--- src/rtl/mod47_mul_seq.sv ---
// rtl/mod47_mul_seq.sv - sequential (A*B) mod MODULUS multiplier using one shared 3x3 partial-product multiplier
module mod47_mul_seq #(
  parameter int unsigned MODULUS = 47
) (
  input  logic       clk,
  input  logic       rst,
  input  logic       in_valid,
  output logic       in_ready,
  input  logic [5:0] a,
  input  logic [5:0] b,
  output logic       out_valid,
  input  logic       out_ready,
  output logic [5:0] res,
  output logic       busy
);

  typedef enum logic [2:0] {
    IDLE = 3'd0,
    PP1  = 3'd1,
    PP2  = 3'd2,
    PP3  = 3'd3,
    PP4  = 3'd4,
    DONE = 3'd5
  } state_t;

  localparam logic [6:0] MOD7 = 7'(MODULUS);

  // Add two residues (each below 64) and fold once; valid whenever the raw sum is below 2*MODULUS.
  function automatic logic [5:0] mod_add(input logic [5:0] x, input logic [5:0] y);
    logic [6:0] s;
    s = {1'b0, x} + {1'b0, y};
    return (s >= MOD7) ? 6'(s - MOD7) : s[5:0];
  endfunction

  state_t     state_q, state_d;
  logic [5:0] ra_q, ra_d;
  logic [5:0] rb_q, rb_d;
  logic [5:0] acc_q, acc_d;
  logic [5:0] res_q, res_d;
  logic       out_valid_q, out_valid_d;
  logic       in_ready_q, in_ready_d;
  logic       busy_q, busy_d;

  logic [2:0] mx, my;
  logic [5:0] pp, pp_red;
  logic [5:0] acc_x2, acc_x4, acc_x8;
  logic [5:0] step_mul8, step_add;

  // Route the digit pair for the current Horner step into the single shared multiplier.
  always_comb begin
    mx = ra_q[2:0];
    my = rb_q[2:0];
    case (state_q)
      PP1: begin mx = ra_q[5:3]; my = rb_q[5:3]; end
      PP2: begin mx = ra_q[5:3]; my = rb_q[2:0]; end
      PP3: begin mx = ra_q[2:0]; my = rb_q[5:3]; end
      default: begin mx = ra_q[2:0]; my = rb_q[2:0]; end
    endcase
    pp        = {3'b000, mx} * {3'b000, my};
    pp_red    = mod_add(pp, 6'd0);
    acc_x2    = mod_add(acc_q, acc_q);
    acc_x4    = mod_add(acc_x2, acc_x2);
    acc_x8    = mod_add(acc_x4, acc_x4);
    step_mul8 = mod_add(acc_x8, pp_red);
    step_add  = mod_add(acc_q, pp_red);
  end

  // Next-state and datapath updates; outputs are registered decodes of the next state.
  always_comb begin
    state_d     = state_q;
    ra_d        = ra_q;
    rb_d        = rb_q;
    acc_d       = acc_q;
    res_d       = res_q;
    out_valid_d = out_valid_q;
    case (state_q)
      IDLE: begin
        if (in_valid) begin
          ra_d    = mod_add(a, 6'd0);
          rb_d    = mod_add(b, 6'd0);
          state_d = PP1;
        end
      end
      PP1: begin
        acc_d   = pp_red;
        state_d = PP2;
      end
      PP2: begin
        acc_d   = step_mul8;
        state_d = PP3;
      end
      PP3: begin
        acc_d   = step_add;
        state_d = PP4;
      end
      PP4: begin
        acc_d       = step_mul8;
        res_d       = step_mul8;
        out_valid_d = 1'b1;
        state_d     = DONE;
      end
      DONE: begin
        if (out_ready) begin
          out_valid_d = 1'b0;
          state_d     = IDLE;
        end
      end
      default: begin
        state_d     = IDLE;
        out_valid_d = 1'b0;
      end
    endcase
    in_ready_d = (state_d == IDLE);
    busy_d     = (state_d != IDLE);
  end

  // State and output registers; reset discards any operation in flight.
  always_ff @(posedge clk) begin
    if (rst) begin
      state_q     <= IDLE;
      ra_q        <= 6'd0;
      rb_q        <= 6'd0;
      acc_q       <= 6'd0;
      res_q       <= 6'd0;
      out_valid_q <= 1'b0;
      in_ready_q  <= 1'b1;
      busy_q      <= 1'b0;
    end else begin
      state_q     <= state_d;
      ra_q        <= ra_d;
      rb_q        <= rb_d;
      acc_q       <= acc_d;
      res_q       <= res_d;
      out_valid_q <= out_valid_d;
      in_ready_q  <= in_ready_d;
      busy_q      <= busy_d;
    end
  end

  assign in_ready  = in_ready_q;
  assign out_valid = out_valid_q;
  assign res       = res_q;
  assign busy      = busy_q;

endmodule

--- config.mk ---
export PLATFORM = ihp-sg13g2
export DESIGN_NAME = mod47_mul_seq
export DESIGN_NICKNAME = d
export VERILOG_FILES = /design/src/rtl/mod47_mul_seq.sv
export SDC_FILE = /design/constraint.sdc
export NUM_CORES = 1
export LEC_CHECK = 0
export ABC_AREA = 1
export BUFFER_PORTS_ARGS = -buffer_cell sg13g2_buf_2
export CORE_ASPECT_RATIO = 1.1
export CORE_MARGIN = 24
export CORE_UTILIZATION = 32
export CTS_CLUSTER_SIZE = 7
export DETAILED_ROUTE_END_ITERATION = 12
export GPL_TIMING_DRIVEN = 0
export HOLD_SLACK_MARGIN = 0.03
export SYNTH_ARGS = -nofsm -noshare
export SYNTH_HDL_FRONTEND = slang
export SYNTH_SLANG_ARGS = --single-unit
--- constraint.sdc ---
create_clock -name clk -period 4.2 [get_ports clk]
set_clock_uncertainty 0.1 [all_clocks]
set_input_delay 0.63 -clock clk [delete_from_list [all_inputs] [get_ports clk]]
set_output_delay 0.63 -clock clk [all_outputs]
set_load 0.01 [all_outputs]
==> results of run 1 <==
-- sequential cells by signal (all words and copies together) (netlist names) --
name	count
acc_q	6
ra_q	6
rb_q	6
res	6
state_q	3
busy	1
in_ready	1
out_valid	1
-- how the worst min path moves through the flow --
stage | from | to | cells after the start
after floorplan | out_valid | out_valid | 2
after global placement | out_valid | out_valid | 2
after detailed placement | out_valid | out_valid | 2
after CTS | out_valid | out_valid | 2
after global routing | out_valid | out_valid | 2
final | out_valid | out_valid | 2
-- critical path: stages (launching register included) --
cell and delay (ns):
dfrbpq_1 0.23, nand2_2 0.11, buf_8 0.10, buf_1 0.15, o21ai_1 0.22, nand3_1 0.18
nand2_1 0.10, a21oi_2 0.07, xnor2_1 0.12, nand2_2 0.10, nand3_1 0.16, o21ai_1 0.17
nand2_1 0.09, nand2_2 0.05, xor2_1 0.16, nand2_2 0.10, nand2_2 0.06, nand3_1 0.11
nand2_2 0.10, nand2_1 0.08, nand2_1 0.04, nand3_1 0.10, nor2b_1 0.11, nor2b_2 0.04
-- per-layer routing --
layer | wire length [µm] | vias up | share of wire
Metal2 | 4490 | 1003 | 0.55
Metal4 | 273 | 0 | 0.033
Metal5 | 0 | - | 0
Metal3 | 3410 | 43 | 0.42
Metal1 | - | 1307 | -
-- power breakdown --
group | switching, mW | internal [mW]
sequential | 0.0231 | 0.440
clock | 0.0731 | 0.0796
combinational | 0.266 | 0.174
total | 0.363 | 0.695
-- area by class of cell --
| class | count | area [µm²] |
|---|---|---|
| multi-input cells | 284 | 2640 |
| tie cells | 30 | 218 |
| fillers | 916 | 8480 |
| clock buffers | 9 | 131 |
| flip-flops and latches | 30 | 1470 |
| inverters | 43 | 245 |
| plain buffers | 7 | 74.4 |
| repair buffers | 30 | 261 |
| clock inverters | 2 | 10.9 |
-- stage by stage --
stage / utilization / worst slack [ns] / power [mW] / std cells
detailed placement: 0.363 / 1.26 / 0.908 / 424
global placement: 0.360 / 1.39 / 0.898 / 418
CTS: 0.373 / 1.25 / 1.07 / 435
global route: 0.373 / 0.876 / 1.14 / 435
floorplan: - / 1.83 / 0.814 / 394
finish: 0.373 / 1.21 / 1.06 / 435
-- cell families after synthesis --
| family | synth area share |
|---|---|
| AO/OA/AOI/OAI | 0.157 |
| XOR/XNOR | 0.0949 |
| multiplexers | 0.00450 |
| other | 0.00164 |
| AND/OR/NAND/NOR | 0.338 |
| flip-flops | 0.331 |
| buffers and inverters | 0.0720 |
-- placed cells by master (no fill, tap or decap), types with 3 or more instances in the layout --
master / netlist / routed
a21oi_1: 34 / 34
and2_1: 3 / 3
buf_1: 5 / 11
buf_2: 0 / 24
buf_4: 1 / 10
dfrbpq_1: 30 / 30
inv_1: 41 / 43
nand2_1: 75 / 75
nand2_2: 12 / 12
nand2b_1: 9 / 9
nand3_1: 22 / 22
nand3b_1: 3 / 3
nor2_1: 28 / 28
nor2b_1: 13 / 13
nor2b_2: 4 / 4
nor3_1: 5 / 5
o21ai_1: 37 / 37
tiehi: 1 / 30
xnor2_1: 22 / 22
xor2_1: 7 / 7
==> results.toml, run 1 <==
[timing]
final.period_utilization = 0.712
fin_crit_ns = 2.99
rsz0062_at_grt = "false"
tightest_slew_ns = 0.334
drv_fanout = 0
max_slew_margin = 0.867
fmax_mhz = 334
slew_violations = 0
tns_ns = 0
holdWs_ns = 0.210
hold_violations = 0
setup_violations = 0

[die]
die_w_um = 160
core_area_um2 = 13500
initial_core_util = 0.328
die_h_um = 171
row_count = 32
taps = 0
dieArea_um2 = 27500
pin_count = 25

[worst_setup_path]
reg2regPathDepth = 23
r2r_slack_ns = 1.21
cp-start-kind = "flip-flop"
worstSetupStartpoint = "state_q[0]"
cp-end-kind = "flip-flop"
worstPathRequired_ns = 4.21
r2r_start = "state_q[0]"
crit_fanout = 8
critPathKind = "flip-flop to flip-flop"
crit_arrival_ns = 3.00
reg2reg_to = "acc_q[1]"
crit_path_end = "acc_q[1]"

[clock_tree]
cts_tree = "done"
clk_pin_slew_ns = 0.04
clock_sinks = 30
cts_max_level = 3
cts_resized = 0
ctsHoldBuffers = 0
cts_buffer_depth = 2
worstSkewPairLatency_ns = 0.23
root_buffer = "buf_4"
cts_buffers = 9
post-cts-setup-buffers = 0

[synthesis]
synth_common_cells = "nand2_1 (75), inv_1 (41), o21ai_1 (37), a21oi_1 (34), dfrbpq_1 (30)"
synth_top_area_frac = 0.331
ys_seq_area_frac = 0.331
yosysTopAreaCell = "dfrbpq_1"
synthTopCellsByArea = "dfrbpq_1 (33%), nand2_1 (12%), o21ai_1 (7.6%)"
netlist_area_um2 = 4440
ys_seq_elements = 30
syn_inst = 365
yosysWarnings = 1
synth.most_common_cell = "nand2_1"
yosysUniqueCellTypes = 29
avgSynthCellArea_um2 = 12.2
ys.flop_type = "dfrbpq_1"

[pwr]
ir_worst_vdd_mv = 3.18
p_leak_nw = 541
powerDensity_nw_per_um2 = 209

[drt]
route.detailed.drc = 0
drtIter0Drc = 108
antenna_left = 0
vias = 2353
first_pass_iters = 4
wl_per_cell_um = 18.8
drt-total-wl_mm = 8.17
viasPerCell = 5.41

[placed_design]
gp_congestion = 0.497
numPortBuffers = 24
placed_area_um2 = 4910
hpwl_mm = 6.75

[grt]
antenna_found_initial = 0
globalRouteTotalUtil = 0.0426
grt_pass1_vias = 2395
use_metal4 = 0
groute.layer.metal2.usage = 0.111
grt_max_degree = 9
grt_remaining_overflow = 0
grt-busiest-layer = "Metal2"
metal3_usage = 0.0653
grt_first_pass_wirelength_mm = 13.4

[flow_run]
drv_cap = 0

[cells_and_area]
drive_gt1_frac = 0.129
nets = 451
stdcell_area_um2 = 5050
syn_to_final_growth_pct = 13.8
antenna_cells = 0

[outcome]
outcome = "completed"

[min_path]
hp-class = "flip-flop to flip-flop"
Power figures use the tool's default switching activity.
==> run 2, diff against run 1 <==
--- a/config.mk
+++ b/config.mk
@@ -5,7 +5,7 @@
 export SDC_FILE = /design/constraint.sdc
 export NUM_CORES = 1
 export LEC_CHECK = 0
-export ABC_AREA = 1
+export ABC_AREA = 0
 export BUFFER_PORTS_ARGS = -buffer_cell sg13g2_buf_2
 export CORE_ASPECT_RATIO = 1.1
 export CORE_MARGIN = 24
==> constraint.sdc (replaced) <==
create_clock -name clk -period 2.9 [get_ports clk]
set_clock_uncertainty 0.1 [all_clocks]
set_input_delay 0.435 -clock clk [delete_from_list [all_inputs] [get_ports clk]]
set_output_delay 0.435 -clock clk [all_outputs]
set_load 0.01 [all_outputs]
==> run 2 against run 1 <==
  * The flow now finishes with violations (setup timing)
  * Synthesized cell count up 64%
  * Worst hold slack worse by 0.011 ns
  * Global-route usage up 2.1 points
  * Sequential share of layout area down 12 points
  * Combinational power up 110%
  * Area after synthesis up 58%
  * Die area up 40%
  * Worst setup slack worse by 1.3 ns
  * Clock power up 150%
  * Critical path depth down 1
  * Total power up 83%
  * Critical path type unchanged
  * Largest power group is now combinational logic
==> results.toml, run 2 <==
[outcome]
outcome = "finished with violations"
violations = "setup timing"

[cells_and_area]
stdcell_area_um2 = 8680
nets = 781
multiInputGateArea_um2 = 4900
final_cell_mix = "buf_1 (108), nor2_1 (69), o21ai_1 (65)"
utilization = 0.408
post_layout_nonfiller_instances = 765
fill_cells = 1427
antenna_cells = 0
drive_gt1_frac = 0.140
final_common_cell = "buf_1"
syn_to_final_growth_pct = 24.2
regArea_um2 = 1480

[synthesis]
yosysTopAreaCell = "dfrbpq_1"
synth_comb_area_leader = "simple AND/OR/NAND/NOR gates"
yosys.area_share.simple = 0.349
synth_xor_area_frac = 0.0602
yosysWarnings = 1
syn_inst = 599
synth.most_common_cell = "nor2_1"
netlist_area_um2 = 6990
synth_common_cells = "nor2_1 (69), o21ai_1 (65), nand2_1 (45), nand3_1 (40), buf_1 (38)"
ys.flop_type = "dfrbpq_1"
synth_top_area_frac = 0.210
avgSynthCellArea_um2 = 11.7
ys_seq_area_frac = 0.210
ys_seq_elements = 30
synthTopCellsByArea = "dfrbpq_1 (21%), o21ai_1 (8.4%), nor2_1 (7.2%)"
synthMuxAreaShare = 0.0519
synth-compound-area-share = 0.227
yosysUniqueCellTypes = 36

[timing]
rsz0062_at_grt = "true"
final.period_utilization = 1.04
drv_fanout = 0
fmax_mhz = 331
slew_violations = 0
tns_ns = -0.255
worst_slack_ns = -0.121
tightest_slew_ns = 0.393
fin_crit_ns = 3.02
max_slew_margin = 0.843
holdWs_ns = 0.198
setup_violations = 5
hold_violations = 0

[clock_tree]
cts_max_level = 3
root_buffer = "buf_8"
clock_sinks = 30
cts_tree = "done"
clk_pin_slew_ns = 0.03
worstSkewPairLatency_ns = 0.17
cts_buffer_depth = 2
cts_buffers = 9

[worst_setup_path]
worstSetupStartpoint = "ra_q[0]"
cp-start-kind = "flip-flop"
r2r_slack_ns = -0.12
critPathKind = "flip-flop to flip-flop"
cp-end-kind = "flip-flop"
reg2regPathDepth = 22
crit_arrival_ns = 2.93
worstPathRequired_ns = 2.81
crit_fanout = 8
r2r_start = "ra_q[0]"
reg2reg_to = "acc_q[2]"

[flow_run]
drv_cap = 0

[die]
die_h_um = 203
core_area_um2 = 21300
row_count = 40
dieArea_um2 = 38400
die_w_um = 189
taps = 0
pin_count = 25
initial_core_util = 0.329

[placed_design]
hpwl_mm = 13.8
numPortBuffers = 23
gp_congestion = 0.509
placed_area_um2 = 7620
place_ws_ns = -0.632
dp.cells = 680

[pwr]
ir_worst_vdd_mv = 6.52
powerDensity_nw_per_um2 = 223
p_total_mw = 1.94
p_leak_nw = 817

[min_path]
hold_end = "out_valid"
hp-class = "flip-flop to flip-flop"
worstHoldStart = "out_valid"
hold_depth = 2

[drt]
wl_per_cell_um = 24.1
antenna_left = 0
route.detailed.drc = 0
drtIter0Drc = 395
viasPerCell = 6.32
drt-total-wl_mm = 18.4
first_pass_iters = 4
vias = 4833

[grt]
antenna_found_initial = 0
globalRouteTotalUtil = 0.0632
grt_pass1_vias = 4567
grt_max_degree = 9
grt_remaining_overflow = 0
grt_first_pass_wirelength_mm = 28.7
## run 2: cell types whose count changed after synthesis, sizes merged, moves of 22 or more
cell	previous run	this run
nor3	5	27
buf	7	56
nand2	87	45
o21ai	37	65
a22oi	0	22
nor2	28	70
## run 2: report_power, final
group	internal [mW]	switching [mW]	total [mW]
Sequential	0.612	0.0184	0.631
Combinational	0.397	0.531	0.928
Clock	0.230	0.147	0.378
Total	1.24	0.697	1.94
## run 2: layout make-up
cell class,count,area share
clock inverters,2,0.00125
plain buffers,48,0.0522
tie cells,30,0.0251
inverters,32,0.0203
clock buffers,9,0.0244
multi-input cells,480,0.564
repair buffers,134,0.143
flip-flops and latches,30,0.170
## run 2: cell families after synthesis
family,count (synthesis)
and+or+nand+nor,277
AOI/OAI and AO/OA,154
buffers and inverters,88
DFF,30
xor gates and xnor gates,29
muxes,20
other,1
## run 2: critical path, cell delays in order (launching register included)
cell      delay (ns)
dfrbpq_1        0.17
buf_2           0.08
buf_8           0.08
nand2b_1        0.06
nand3_1         0.12
a221oi_1        0.21
buf_4           0.15
buf_8           0.08
a22oi_1         0.08
buf_1           0.09
buf_1           0.09
mux2_1          0.14
nand4_1         0.11
buf_2           0.12
a21o_1          0.13
a221oi_1        0.15
nand3b_1        0.15
a22oi_1         0.10
nand3b_1        0.09
buf_4           0.11
mux2_1          0.16
nand2b_1        0.09
a221oi_1        0.20
## run 2: what timing repair did
item	CTS	global route
endpoints found under the setup margin	12	12
pin swaps	27	35
gates resized for setup	40	21
hold buffers	0	0
setup buffers	42	43
## run 2: how the worst max path moves through the flow
stage / end / slack (ns) / cells after the start
floorplan: acc_q[1] / 0.24 / 18
global placement: acc_q[2] / -0.41 / 19
detailed placement: acc_q[2] / -0.63 / 22
CTS: acc_q[1] / 0.004 / 21
global route: acc_q[2] / -0.29 / 21
finish: acc_q[2] / -0.12 / 22
## run 2: metal layers
layer   global-route usage  vias to the layer above  wire (µm)
Metal5                   0                        -          0
Metal4             0.00437                        0       1590
Metal2               0.162                     2177       9200
Metal3              0.0944                      228       7610
Metal1                   -                     2428          -
==> run 3, diff against run 2 <==
--- a/config.mk
+++ b/config.mk
@@ -6,7 +6,7 @@
 export NUM_CORES = 1
 export LEC_CHECK = 0
 export ABC_AREA = 0
-export BUFFER_PORTS_ARGS = -buffer_cell sg13g2_buf_2
+export BUFFER_PORTS_ARGS = -buffer_cell sg13g2_buf_1
 export CORE_ASPECT_RATIO = 1.1
 export CORE_MARGIN = 24
 export CORE_UTILIZATION = 32
==> run 3 against run 2 <==
  * The run still ends with setup timing unresolved
  * Sequential power hardly changed
  * Register-to-register slack worse by 0.03 ns
  * Combinational power is 3.4% higher
  * Via count is 3.8% higher
  * Sequential share of layout area is 0.33 points lower
  * Die area stayed put
  * Critical path depth is 13 higher
  * Cell area is 1.9% higher
  * Global-route usage is 0.13 points higher
  * Worst hold slack worse by 0.0016 ns
  * Largest power group unchanged
==> results.toml, run 3 (synthesis results as in run 2) <==
[cells_and_area]
stdcell_area_um2 = 8850
final_cell_mix = "buf_1 (152), nor2_1 (69), o21ai_1 (65)"
nets = 805
drive_gt1_frac = 0.110
final_common_cell = "buf_1"
regArea_um2 = 1470
syn_to_final_growth_pct = 26.5
utilization = 0.416
antenna_cells = 0
fill_cells = 1406
multiInputGateArea_um2 = 4900

[drt]
route.detailed.drc = 0
wl_metal2_mm = 9.22
first_pass_iters = 5
wl_metal4_mm = 1.99
wl_per_cell_um = 24.1
wl_metal3_mm = 7.79
vias = 5015
drtIter0Drc = 401
antenna_left = 0
viasPerCell = 6.36
drt-total-wl_mm = 19.0

[timing]
setup_violations = 5
slew_violations = 0
rsz0062_at_grt = "true"
tns_ns = -0.476
tightest_slew_ns = 0.314
fin_crit_ns = 3.05
final.period_utilization = 1.05
fmax_mhz = 327
max_slew_margin = 0.875
hold_violations = 0
drv_fanout = 0
worst_slack_ns = -0.154

[worst_setup_path]
r2r_slack_ns = -0.15
slowest_delay_ns = 0.19
worstPathRequired_ns = 2.85
slowest_stage = "dfrbpq_2"
cpMostUsedCell = "buf_1"
cp-start-kind = "flip-flop"
crit_fanout = 7
cp-end-kind = "flip-flop"
crit_arrival_ns = 3.00
critPathKind = "flip-flop to flip-flop"

[clock_tree]
cts_buffers = 9
root_buffer = "buf_8"
cts_buffer_depth = 2
worstSkewPairLatency_ns = 0.17
clk_pin_slew_ns = 0.03
cts_max_level = 3
clock_sinks = 30
cts_tree = "done"

[pwr]
ir_worst_vdd_mv = 2.77
p_leak_nw = 810
powerDensity_nw_per_um2 = 221
p_total_mw = 1.96

[flow_run]
drv_cap = 0

[die]
pin_count = 25
initial_core_util = 0.329
row_count = 40
die_w_um = 189
taps = 0
core_area_um2 = 21300
die_h_um = 203
dieArea_um2 = 38400

[grt]
globalRouteTotalUtil = 0.0644
grt_pass1_vias = 4559
antenna_found_initial = 0
grt_first_pass_wirelength_mm = 29.2
grt_max_degree = 9
grt_remaining_overflow = 0

[placed_design]
gp_congestion = 0.502
hpwl_mm = 14.0
place_ws_ns = -0.657
numPortBuffers = 23
placed_area_um2 = 7580

[outcome]
violations = "setup timing"
outcome = "finished with violations"

[min_path]
hp-class = "flip-flop to flip-flop"
## run 3: cell type report
cell class	instances	share of cell area
tie cells	30	0.0246
plain buffers	50	0.0578
repair buffers	156	0.152
multi-input cells	480	0.554
clock buffers	9	0.0240
flip-flops and latches	30	0.167
clock inverters	2	0.00123
inverters	32	0.0199
## run 3: worst max-delay path: cells and delay by family, from the launching register on
family	cells	cell delay, ns
flip-flops	1	0.19
AO/OA/AOI/OAI	4	0.35
multiplexers	1	0.14
AND/OR/NAND/NOR	2	0.15
buffers and inverters	28	1.98
## run 3: repair_timing
action	in CTS	in global routing
gates resized for setup	43	22
pin swaps	25	38
setup endpoints to repair	12	12
setup buffers	52	53
hold buffers	0	0
## run 3: through the flow
stage	instances	hold slack, ns
after floorplan	628	0.199
after global placement	651	0.186
after detailed placement	680	0.194
after CTS	739	0.201
after global routing	789	0.223
final	789	0.197
## run 3: metal layers
layer / vias to the layer above / share of wire / GRT usage
Metal5: - / 0.00074 / 0
Metal4: 2 / 0.10 / 0.00529
Metal3: 277 / 0.41 / 0.0969
Metal2: 2253 / 0.49 / 0.164
Metal1: 2483 / - / -
## run 3: power breakdown
part	switching, mW	internal, mW
Sequential	0.0157	0.612
Combinational	0.546	0.413
Clock	0.141	0.229
Total	0.703	1.25
## run 3: path summary, 6_finish.rpt
check / to / cells after the start / startpoint
setup / recovery: acc_q[0] / 35 / state_q[0]
setup reg to reg: acc_q[0] / 35 / state_q[0]
hold / removal: res[3] / 2 / res[3]
hold reg to reg: res[3] / 2 / res[3]
